## src/rtl/bp_pkg.sv

```systemverilog
// Shared defaults for the branch resolve unit and its prediction FIFO.
package bp_pkg;
  localparam int unsigned BP_DEPTH   = 4;
  localparam int unsigned BP_PTR_W   = 2;
  localparam int unsigned BP_CNT_W   = 16;
  localparam logic [BP_CNT_W-1:0] BP_CNT_MAX = '1;
endpackage

```

## src/rtl/bp_pred_fifo.sv

```systemverilog
// DEPTH x 1-bit synchronous FIFO holding in-flight predictions in program order.
module bp_pred_fifo
  import bp_pkg::*;
#(
  parameter int unsigned DEPTH = BP_DEPTH,
  parameter int unsigned PTR_W = BP_PTR_W
) (
  input  logic             clk,
  input  logic             rst,
  input  logic             i_push,
  input  logic             i_push_data,
  input  logic             i_pop,
  input  logic             i_flush,
  output logic [PTR_W:0]   o_count,
  output logic             o_head
);

  logic [DEPTH-1:0] r_mem;
  logic [PTR_W-1:0] r_wr_ptr;
  logic [PTR_W-1:0] r_rd_ptr;
  logic [PTR_W:0]   r_count;

  // Pointers wrap naturally because DEPTH == 2**PTR_W.
  always_ff @(posedge clk) begin
    if (rst) begin
      r_mem    <= '0;
      r_wr_ptr <= '0;
      r_rd_ptr <= '0;
      r_count  <= '0;
    end else if (i_flush) begin
      r_wr_ptr <= '0;
      r_rd_ptr <= '0;
      r_count  <= '0;
    end else begin
      if (i_push) begin
        r_mem[r_wr_ptr] <= i_push_data;
        r_wr_ptr        <= r_wr_ptr + PTR_W'(1);
      end
      if (i_pop) begin
        r_rd_ptr <= r_rd_ptr + PTR_W'(1);
      end
      case ({i_push, i_pop})
        2'b10:   r_count <= r_count + (PTR_W+1)'(1);
        2'b01:   r_count <= r_count - (PTR_W+1)'(1);
        default: r_count <= r_count;
      endcase
    end
  end

  assign o_count = r_count;
  assign o_head  = r_mem[r_rd_ptr];

endmodule

```

## src/rtl/branch_resolve_unit.sv

```systemverilog
// Tracks in-flight branches around a 2-bit predictor: issues requests, stores predictions,
// resolves against execute outcomes, drives predictor updates, flushes on mispredict.
module branch_resolve_unit
  import bp_pkg::*;
#(
  parameter int unsigned DEPTH = BP_DEPTH,
  parameter int unsigned PTR_W = BP_PTR_W,
  parameter int unsigned CNT_W = BP_CNT_W
) (
  input  logic             clk,
  input  logic             rst,
  input  logic             i_br_fetch,
  output logic             o_fetch_stall,
  output logic             o_pred_request,
  input  logic             i_pred_in,
  output logic             o_fetch_pred_vld,
  output logic             o_fetch_pred,
  input  logic             i_br_resolve,
  input  logic             i_br_taken,
  output logic             o_upd_result,
  output logic             o_upd_taken,
  output logic             o_mispredict,
  output logic             o_resolve_err,
  output logic [CNT_W-1:0] o_branch_cnt,
  output logic [CNT_W-1:0] o_mispred_cnt
);

  localparam logic [CNT_W-1:0] LP_CNT_MAX = '1;

  logic             r_pend;
  logic             r_fetch_pred_vld;
  logic             r_fetch_pred;
  logic             r_mispredict;
  logic             r_resolve_err;
  logic [CNT_W-1:0] r_branch_cnt;
  logic [CNT_W-1:0] r_mispred_cnt;

  logic [PTR_W:0]   w_count;
  logic [PTR_W:0]   w_occ;
  logic             w_head;
  logic             w_res_ok;
  logic             w_mis_now;
  logic             w_cap;
  logic             w_pop;

  // A pending request already owns a slot, so it counts toward occupancy.
  assign w_occ          = w_count + (PTR_W+1)'(r_pend);
  assign o_fetch_stall  = (w_occ == (PTR_W+1)'(DEPTH));
  assign w_res_ok       = i_br_resolve & (w_count != '0);
  assign w_mis_now      = w_res_ok & (i_br_taken != w_head);
  assign o_pred_request = i_br_fetch & ~o_fetch_stall & ~w_mis_now;
  assign w_cap          = r_pend & ~w_mis_now;
  assign w_pop          = w_res_ok & ~w_mis_now;
  assign o_upd_result   = w_res_ok;
  assign o_upd_taken    = w_res_ok & i_br_taken;

  bp_pred_fifo #(
    .DEPTH (DEPTH),
    .PTR_W (PTR_W)
  ) u_fifo (
    .clk         (clk),
    .rst         (rst),
    .i_push      (w_cap),
    .i_push_data (i_pred_in),
    .i_pop       (w_pop),
    .i_flush     (w_mis_now),
    .o_count     (w_count),
    .o_head      (w_head)
  );

  always_ff @(posedge clk) begin
    if (rst) begin
      r_pend           <= 1'b0;
      r_fetch_pred_vld <= 1'b0;
      r_fetch_pred     <= 1'b0;
      r_mispredict     <= 1'b0;
      r_resolve_err    <= 1'b0;
    end else begin
      r_pend           <= o_pred_request;
      r_fetch_pred_vld <= w_cap;
      if (w_cap) begin
        r_fetch_pred <= i_pred_in;
      end
      r_mispredict     <= w_mis_now;
      r_resolve_err    <= i_br_resolve & (w_count == '0);
    end
  end

  // Statistics saturate at all-ones rather than wrapping.
  always_ff @(posedge clk) begin
    if (rst) begin
      r_branch_cnt  <= '0;
      r_mispred_cnt <= '0;
    end else begin
      if (w_res_ok && (r_branch_cnt != LP_CNT_MAX)) begin
        r_branch_cnt <= r_branch_cnt + CNT_W'(1);
      end
      if (w_mis_now && (r_mispred_cnt != LP_CNT_MAX)) begin
        r_mispred_cnt <= r_mispred_cnt + CNT_W'(1);
      end
    end
  end

  assign o_fetch_pred_vld = r_fetch_pred_vld;
  assign o_fetch_pred     = r_fetch_pred;
  assign o_mispredict     = r_mispredict;
  assign o_resolve_err    = r_resolve_err;
  assign o_branch_cnt     = r_branch_cnt;
  assign o_mispred_cnt    = r_mispred_cnt;

endmodule

```

## config.mk

```make
export PLATFORM = ihp-sg13g2
export DESIGN_NAME = branch_resolve_unit
export DESIGN_NICKNAME = d
export VERILOG_FILES = /design/src/rtl/bp_pkg.sv /design/src/rtl/bp_pred_fifo.sv /design/src/rtl/branch_resolve_unit.sv
export SDC_FILE = /design/constraint.sdc
export NUM_CORES = 1
export LEC_CHECK = 0
export BUFFER_PORTS_ARGS = -buffer_cell sg13g2_buf_2
export CAP_MARGIN = 20
export CELL_PAD_IN_SITES_DETAIL_PLACEMENT = 0
export CELL_PAD_IN_SITES_GLOBAL_PLACEMENT = 1
export CORE_MARGIN = 35
export CORE_UTILIZATION = 45
export DETAILED_ROUTE_END_ITERATION = 6
export PLACE_DENSITY_LB_ADDON = 0.1
export SLEW_MARGIN = 20
export SYNTH_ARGS = -nofsm -noshare
export SYNTH_HDL_FRONTEND = slang
export SYNTH_SLANG_ARGS = --single-unit
```

## constraint.sdc

```tcl
create_clock -name clk -period 1.6 [get_ports clk]
set_input_delay 0.08 -clock clk [delete_from_list [all_inputs] [get_ports clk]]
set_output_delay 0.08 -clock clk [all_outputs]
set_load 0.1 [all_outputs]
```

==> metrics, run 1 <==
RSZ-0062 raised after global routing false; top layer in use Metal4; number of tap instances 0; synthesized area 0.004770 mm^2; length of routed wiring on Metal2 4809 um; Final setup viols 0; Detail Route Antenna Nets 0; Area after DPL 0.005554 mm^2; final-report hold violation count 0; status completed; design area 0.005703 mm^2; post-layout util 0.5649; postcts setup bufs 0; Worst R2R Start u_fifo.o_count[0]; HP Class input pin to flop; average wire per cell in the routed design 22.06 um; FF+latch count, synth 48; wire length on Metal3 3933 um; CP max-delay cell dfrbpq_1; PortBufs 45; layout cell share with drive strength beyond 1 0.1683; clock tree sinks 48; DP Wirelength 7055 um; Cell variety after synth 36; largest net degree at the start of global routing 9; n_diodes 0; Metal4 wire length 37 um; Final Wtd Congestion 0.5049; xor and xnor area share after synthesis 0.04869; register area 0.002351 mm^2; DRT Pass-1 Iters 4; vias 2117; vias in the first global route 2145; Core Box Area 0.01010 mm^2; fillers 599; Seq/Total Area, Yosys 0.4930; period utilization 0.8845; delay-heaviest family, CP simple AND/OR/NAND/NOR gates; total CTS buffers 9; Total Wirelength 8780 um; Clk Latency, worst-skew pair 0.23 ns; mux cell area share after synthesis 0.06124; Min Clock Period, post-route 1.415 ns; kind of critical path flop to flop; Worst-path clk slew 0.05 ns; die area 0.02991 mm^2; Pleak 0.2885 uW; VDD IR max 0.003029 V; Compound-Gate Fraction of Synth Area 0.06200; YS warnings 1; top achievable clock speed 706.6 MHz; total grt overflow 0; Startpoint Class flop; Setup WS post-layout 0.1848 ns; CTS tree done; Hold WS 0.09963 ns; Rel. slew slack 0.8883; setup TNS 0 ns; Worst Hold Launch i_br_fetch; crit path DAT 1.53 ns; worst endpoint required time 1.72 ns; total track usage 0.03952; cell count after synthesis 286; first-pass GRT wire length 13710 um; Die Wd 173.0 um; H-tree depth 3; pre-CTS WS 0.08476 ns; area delta synth->final 19.55%; Avg Inst Size Synth 16.68 um^2; worst-margin pin slew 0.2801 ns; post-synthesis simple-gate area fraction 0.2815; crit end category flop; final slew viol count 0; initial antenna violation count 0; Iter 0 DRT Violations 90; Crit path largest cell delay 0.27 ns; Max Cap Viol 0; max-fanout violation count 0; Remaining DRCs 0; ys flop type dfrbpq_1; Core Rows 26; Clock Skew 0.004420 ns; Initial Utilization 0.4725; Net count, final 406; largest family of logic cells by synthesized area simple AND/OR/NAND/NOR gates; crit path launch u_fifo.o_count[0]; CTS root buf buf_4; worst-path fanout max 8; Die Ht 173.0 um; Multi-input gate area 0.002166 mm^2; Vias/cell 5.319; PwrDens 421.0 mW/mm^2; critical path buffer and inverter count 2; io pins 46; critical-path cell list or3_2, nand2_2, inv_4, buf_2, nand3_1, nor3_2, mux2_1; clk buf depth 2
==> sequential cells by signal, summed over array words and instances, names as in the netlist <==
name and cells:
u_fifo.r_wr_ptr 2, o_fetch_pred_vld 1, r_pend 1, u_fifo.r_rd_ptr 2
o_mispred_cnt 16, o_branch_cnt 16, u_fifo.r_mem 4, u_fifo.o_count 3
o_resolve_err 1, o_fetch_pred 1, o_mispredict 1
==> cells in the final DEF (no fill, tap or decap), drive strengths merged, types with 9 or more instances in the layout <==
master	netlist	routed
buf	11	76
dfrbpq	48	48
tiehi	1	48
nor2	32	32
nor3	24	24
inv	21	21
a21oi	17	17
nand2	17	17
mux2	16	16
xnor2	14	14
nor2b	13	13
o21ai	11	11
nand4	11	11
or3	10	10
nor4	9	9
==> through the flow <==
| stage | std cells | total power [uW] |
|---|---|---|
| after floorplan | 333 | 1901 |
| after global placement | 388 | 1957 |
| after detailed placement | 388 | 1958 |
| after CTS | 398 | 2419 |
| after global routing | 398 | 2480 |
| final | 398 | 2401 |
==> final timing paths <==
kind                       end  slack (ns)  cells past startpoint
max          o_mispred_cnt[13]        0.18                      7
min                     r_pend         0.1                      4
max reg2reg  o_mispred_cnt[13]        0.18                      7
min reg2reg    o_branch_cnt[2]        0.31                      2
==> synth_stat cells, drive strengths merged, types with 3 or more instances <==
library cell / instances / area share
inv: 21 / 0.025
and2: 3 / 0.0057
o21ai: 11 / 0.021
or2: 3 / 0.0057
xnor2: 14 / 0.043
nor2: 32 / 0.049
nand3: 7 / 0.013
nand2: 17 / 0.027
dfrbpq: 48 / 0.49
nor2b: 13 / 0.025
or4: 4 / 0.012
or3: 10 / 0.028
buf: 11 / 0.024
nand2b: 4 / 0.0087
nor4: 9 / 0.023
and3: 4 / 0.011
nor3: 24 / 0.049
mux2: 16 / 0.061
nand4: 11 / 0.025
a21oi: 17 / 0.032
==> kinds of logic (layout without fill, tap and decap cells) <==
group,count (synthesis),after routing
other,1,48
buffers and inverters,33,98
and+or+nand+nor,141,141
xor gates and xnor gates,16,16
muxes,16,16
AOI/OAI and AO/OA,31,31
DFF,48,48
==> area by class of cell <==
type,instances,area share
sequential,48,0.4123
multi-input combinational,204,0.3799
timing repair buffer,68,0.1028
tie,48,0.06109
clock buffer,9,0.02291
inverter,21,0.02100
==> where the power goes <==
group / total (uW) / internal (uW) / switching [uW]
registers: 1680 / 1660 / 22.4
logic: 255 / 77.3 / 178
clock network: 464 / 207 / 257
total: 2400 / 1940 / 457
==> worst min-delay path: cells and delay by family <==
| kind | cells | cell delay (ns) |
|---|---|---|
| AND/OR/NAND/NOR | 2 | 0.13 |
| buffers and inverters | 2 | 0.09 |
==> per-layer routing <==
metal | GRT usage | vias up
Metal5 | 0 | -
Metal4 | 0 | 0
Metal3 | 0.06586 | 13
Metal2 | 0.09512 | 899
Metal1 | - | 1205
==> repair_timing <==
action | CTS | global route
endpoints found under the setup margin | 0 | 4
endpoints found under the hold margin | 1 | 0
gates resized for setup | 0 | 1
hold buffers | 1 | 0
Power figures use the tool's default switching activity.
==> inputs of run 2 (changes only) <==
CORE_ASPECT_RATIO = 0.75   (was unset)
==> run 2 against run 1 <==
Effect of this change:
- combinational power hardly changed
- clock-buffer cell count stayed put
- sequential cell count stayed put
- register-to-register slack worse by 0.097 ns
- first-iteration DRC count is 26% higher
- highest routed layer unchanged
- critical endpoint unchanged
- cell area is 0.83% lower
- sequential share of layout area is 0.34 points higher
==> metrics, run 2 (synthesis gave the netlist of run 1 again) <==
max-fanout violation count 0 (unchanged); crit path DAT 1.63 ns (was 1.53 ns); vias in the first global route 2162 (was 2145); DP Wirelength 7531 um (was 7055 um); clk buf depth 2 (unchanged); R2R setup slack 0.09 ns (was 0.18 ns); vias 2121 (was 2117); Rel. slew slack 0.8570 (was 0.8883); placed insts 384 (was 388); Total Wirelength 9384 um (was 8780 um); Die Wd 188.9 um (was 173.0 um); PortBufs 45 (unchanged); VDD IR max 0.004435 V (was 0.003029 V); Min Clock Period, post-route 1.512 ns (was 1.415 ns); area delta synth->final 18.56% (was 19.55%); HP Class input pin to flop (unchanged); total track usage 0.04083 (was 0.03952); initial antenna violation count 0 (unchanged); worst r2r path cells 5 (was 7); total CTS buffers 9 (unchanged); Core Box Area 0.009859 mm^2 (was 0.01010 mm^2); Worst R2R Start o_mispred_cnt[6] (was u_fifo.o_count[0]); Clk Latency, worst-skew pair 0.23 ns (about the same); Clock Skew 0.003909 ns (was 0.004420 ns); CP max-delay cell nand4_1 (was dfrbpq_1); Iter 0 DRT Violations 113 (was 90); RSZ-0062 raised after global routing false (unchanged); largest net degree at the start of global routing 9 (unchanged); Initial Utilization 0.4838 (was 0.4725); Startpoint Class flop (unchanged); Vias/cell 5.397 (was 5.319); clock tree sinks 48 (unchanged); CTS root buf buf_4 (unchanged); status completed (unchanged); io pins 46 (unchanged); critical path buffer and inverter count 0 (was 2); Pleak 0.2773 uW (was 0.2885 uW); Core Rows 22 (was 26); crit path launch o_mispred_cnt[6] (was u_fifo.o_count[0]); average wire per cell in the routed design 23.88 um (was 22.06 um); H-tree depth 3 (unchanged); worst-path fanout max 6 (was 8); crit end category flop (unchanged); CTS tree done (unchanged); delay-heaviest family, CP simple AND/OR/NAND/NOR gates (unchanged); setup TNS 0 ns (unchanged); design area 0.005655 mm^2 (was 0.005703 mm^2); GR Layer Usage Metal3 0.07563 (was 0.06586); DRT Pass-1 Iters 4 (unchanged); Crit path depth 5 (was 7); Remaining DRCs 0 (unchanged); n_diodes 0 (unchanged); total grt overflow 0 (unchanged); non-filler instance count after layout 393 (was 398); Metal2 Use GR 0.08851 (was 0.09512); Worst setup endpoint o_mispred_cnt[13] (unchanged); worst-margin pin slew 0.3585 ns (was 0.2801 ns); Net count, final 401 (was 406); postcts setup bufs 0 (unchanged); Max Cap Viol 0 (unchanged); number of tap instances 0 (unchanged); CTS resizes 0 (unchanged); Metal4 Resource Use GR 0 (unchanged); Post-CTS Hold Buffers 0 (was 1); Final Wtd Congestion 0.5195 (was 0.5049); final slew viol count 0 (unchanged); gr busiest metal Metal2 (unchanged); most frequent cells in the layout dfrbpq_1, tiehi, buf_2, nor2_1, nor3_1 (unchanged); Die Ht 159.2 um (was 173.0 um); Detail Route Antenna Nets 0 (unchanged); top achievable clock speed 661.4 MHz (was 706.6 MHz); first-pass GRT wire length 14150 um (was 13710 um); PwrDens 423.4 mW/mm^2 (was 421.0 mW/mm^2); Worst Hold Launch i_br_fetch (unchanged); Area after DPL 0.005525 mm^2 (was 0.005554 mm^2); Worst-path clk slew 0.05 ns (about the same); worst endpoint required time 1.72 ns (about the same); layout cell share with drive strength beyond 1 0.1679 (was 0.1683); die area 0.03006 mm^2 (was 0.02991 mm^2); critical-path cell list nand4_1, nor4_1, nand3_1, nor3_2, mux2_1 (was or3_2, nand2_2, inv_4, buf_2, nand3_1, nor3_2, mux2_1); period utilization 0.9450 (was 0.8845); reg-to-reg endpoint o_mispred_cnt[13] (unchanged); final-report hold violation count 0 (unchanged); kind of critical path flop to flop (unchanged); Final setup viols 0 (unchanged); Crit path largest cell delay 0.34 ns (was 0.27 ns)
-- run 2: cell count changes in the layout (fill, tap and decap cells not counted) --
cell / before / now
dlygate4sd3_1: 1 / 0
buf_2: 46 / 45
buf_1: 21 / 18
-- run 2: how the worst min path moves through the flow --
stage,cells after the start,endpoint,slack [ns]
global placement,2,o_branch_cnt[2],0.31
finish,4,r_pend,0.09
CTS,4,r_pend,0.08
global route,4,r_pend,0.09
detailed placement,2,o_branch_cnt[1],0.31
floorplan,2,o_resolve_err,0.22
-- run 2: final cells by class --
| type | count | area, um^2 |
|---|---|---|
| fill | 567 | 4204 |
| clock buffer | 9 | 130.6 |
| tie | 48 | 348.4 |
| timing repair buffer | 63 | 538.9 |
| sequential | 48 | 2351 |
| inverter | 21 | 119.8 |
| multi-input combinational | 204 | 2166 |
-- run 2: report_power, final --
group	switching [uW]	internal, uW	total, uW
logic	179	74.9	254
clock network	252	207	459
registers	21.5	1660	1680
total	453	1940	2390
-- run 2: metal layers --
metal   share of wire  wire, um
Metal5              0         0
Metal4         0.0045        42
Metal3           0.50      4656
Metal2           0.50      4685
-- run 2: worst min-delay path, stage by stage --
cell,delay [ns]
buf_2,0.06
inv_1,0.03
or2_1,0.09
nor2_1,0.04
-- run 2: metrics by stage --
stage	hold WS, ns	power, uW	setup WS (ns)	util
final	0.08967	2394	0.08795	0.5736
after global routing	0.09284	2471	0.009436	0.5736
after CTS	0.07813	2421	0.08550	0.5736
after detailed placement	0.3056	1958	0.09508	0.5604
after global placement	0.3051	1956	0.1184	0.5604
after floorplan	0.2194	1901	0.01448	-
==> inputs of run 3 (changes only) <==
CORE_UTILIZATION = 49   (was 45)
clock period = 1.9 ns   (was 1.6 ns; I/O delays follow)
==> run 3 against run 2 <==
Effect of this change:
- sequential cell count unchanged
- cell area down 0.58%
- utilization up 4.9 points
- final cell count down 1.0%
- clock skew up 0.0050 ns
- power down 16%
- non-clock buffer count down 4
==> metrics, run 3 (synthesis gave the netlist of run 1 again) <==
placed insts 380 (was 384); Vias/cell 5.450 (was 5.397); crit end category primary output (was flop); max-fanout violation count 0 (unchanged); crit path DAT 1.49 ns (was 1.63 ns); RSZ-0062 raised after global routing false (unchanged); vias 2120 (was 2121); worst-margin pin slew 0.4668 ns (was 0.3585 ns); DRT Pass-1 Iters 4 (unchanged); period utilization 0.8321; Core Rows 21 (was 22); critical path buffer and inverter count 1 (was 0); initial antenna violation count 0 (unchanged); final-report hold violation count 0 (unchanged); total grt overflow 0 (unchanged); Die Wd 183.9 um (was 188.9 um); Min Clock Period, post-route 1.581 ns; register area 0.002351 mm^2 (unchanged); n_diodes 0 (unchanged); Net count, final 397 (was 401); fillers 501 (was 567); Pleak 0.2297 uW (was 0.2773 uW); number of tap instances 0 (unchanged); layout cell share with drive strength beyond 1 0.1671 (was 0.1679); status completed (unchanged); Clk Latency, worst-skew pair 0.23 ns (about the same); io pins 46 (unchanged); total CTS buffers 9 (unchanged); Remaining DRCs 0 (unchanged); most frequent cells in the layout dfrbpq_1, tiehi, buf_2, nor2_1, nor3_1 (unchanged); Worst-path clk slew 0.05 ns (about the same); worst-path fanout max 6 (unchanged); area delta synth->final 17.88% (was 18.56%); Clock Skew 0.008925 ns (was 0.003909 ns); PortBufs 45 (unchanged); kind of critical path flop to primary output (was flop to flop); DP Wirelength 7597 um (was 7531 um); clk buf depth 2 (unchanged); Post-CTS Hold Buffers 0 (unchanged); worst endpoint required time 1.80 ns (was 1.72 ns); Total Wirelength 9280 um (was 9384 um); total track usage 0.04367 (was 0.04083); first-pass GRT wire length 14210 um (was 14150 um); CTS root buf buf_4 (unchanged); largest net degree at the start of global routing 9 (unchanged); clock tree sinks 48 (unchanged); delay-heaviest family, CP simple AND/OR/NAND/NOR gates (unchanged); Core Box Area 0.009030 mm^2 (was 0.009859 mm^2); Max Cap Viol 0 (unchanged); vias in the first global route 2174 (was 2162); Hold WS 0.1044 ns (was 0.08967 ns); CP max-delay cell nand2_1 (was nand4_1); Iter 0 DRT Violations 89 (was 113); Rel. slew slack 0.8138 (was 0.8570); H-tree depth 3 (unchanged); VDD IR max 0.005813 V (was 0.004435 V); Crit path largest cell delay 0.23 ns (was 0.34 ns); Die Ht 155.4 um (was 159.2 um); Detail Route Antenna Nets 0 (unchanged); Multi-input gate area 0.002163 mm^2 (was 0.002166 mm^2); final slew viol count 0 (unchanged); setup TNS 0 ns (unchanged); die area 0.02859 mm^2 (was 0.03006 mm^2); CTS tree done (unchanged); Final setup viols 0 (unchanged); postcts setup bufs 0 (unchanged); Initial Utilization 0.5282 (was 0.4838); PwrDens 358.4 mW/mm^2 (was 423.4 mW/mm^2); non-filler instance count after layout 389 (was 393); Startpoint Class flop (unchanged); top achievable clock speed 632.6 MHz; average wire per cell in the routed design 23.86 um (was 23.88 um); HP Class input pin to flop (unchanged); critical-path cell list mux2_1, mux2_1, nand2_1, nor2_1, nor2_1, buf_2 (was nand4_1, nor4_1, nand3_1, nor3_2, mux2_1); Final Wtd Congestion 0.4972 (was 0.5195); CTS resizes 0 (unchanged)
run 3: cell types whose count changed in the layout (fill, tap and decap cells not counted), sizes merged:
cell and change:
buf -4
run 3: layout make-up:
type                    instances  share of cell area
clock buffers                   9             0.02323
inverters                      21             0.02130
multi-input cells             204              0.3846
flip-flops and latches         48              0.4182
tie cells                      48             0.06196
repair buffers                 59             0.09067
run 3: per-stage QoR:
step	cell area (um^2)	setup slack [ns]	util	total power [uW]
after floorplan	5111	0.1525	-	1600
after global placement	5492	0.3904	0.6082	1642
after detailed placement	5492	0.4024	0.6082	1645
after CTS	5623	0.2906	0.6227	2023
after global routing	5623	0.1867	0.6227	2069
final	5623	0.3191	0.6227	2015
run 3: final timing paths:
| check | start | depth (start not counted) | to | slack (ns) |
|---|---|---|---|---|
| max | u_fifo.r_rd_ptr[1] | 6 | o_pred_request | 0.32 |
| min | i_br_fetch | 4 | r_pend | 0.10 |
| max reg2reg | u_fifo.o_count[0] | 6 | o_branch_cnt[8] | 0.39 |
| min reg2reg | o_branch_cnt[1] | 2 | o_branch_cnt[1] | 0.32 |
run 3: power by group:
group / total, uW / internal (uW) / switching (uW)
combinational: 211 / 61.4 / 149
clock: 389 / 174 / 215
sequential: 1420 / 1400 / 18.5
run 3: tightest hold or removal path, stage by stage:
cell and delay (ns):
buf_2 0.06, inv_1 0.03, or2_1 0.08, nor2_1 0.04
run 3: layer usage:
metal,global-route usage,vias to the layer above,wire length [um]
Metal5,0,-,0
Metal1,-,1182,-
Metal2,0.09746,928,4594
Metal3,0.07890,10,4661
Metal4,0,0,24
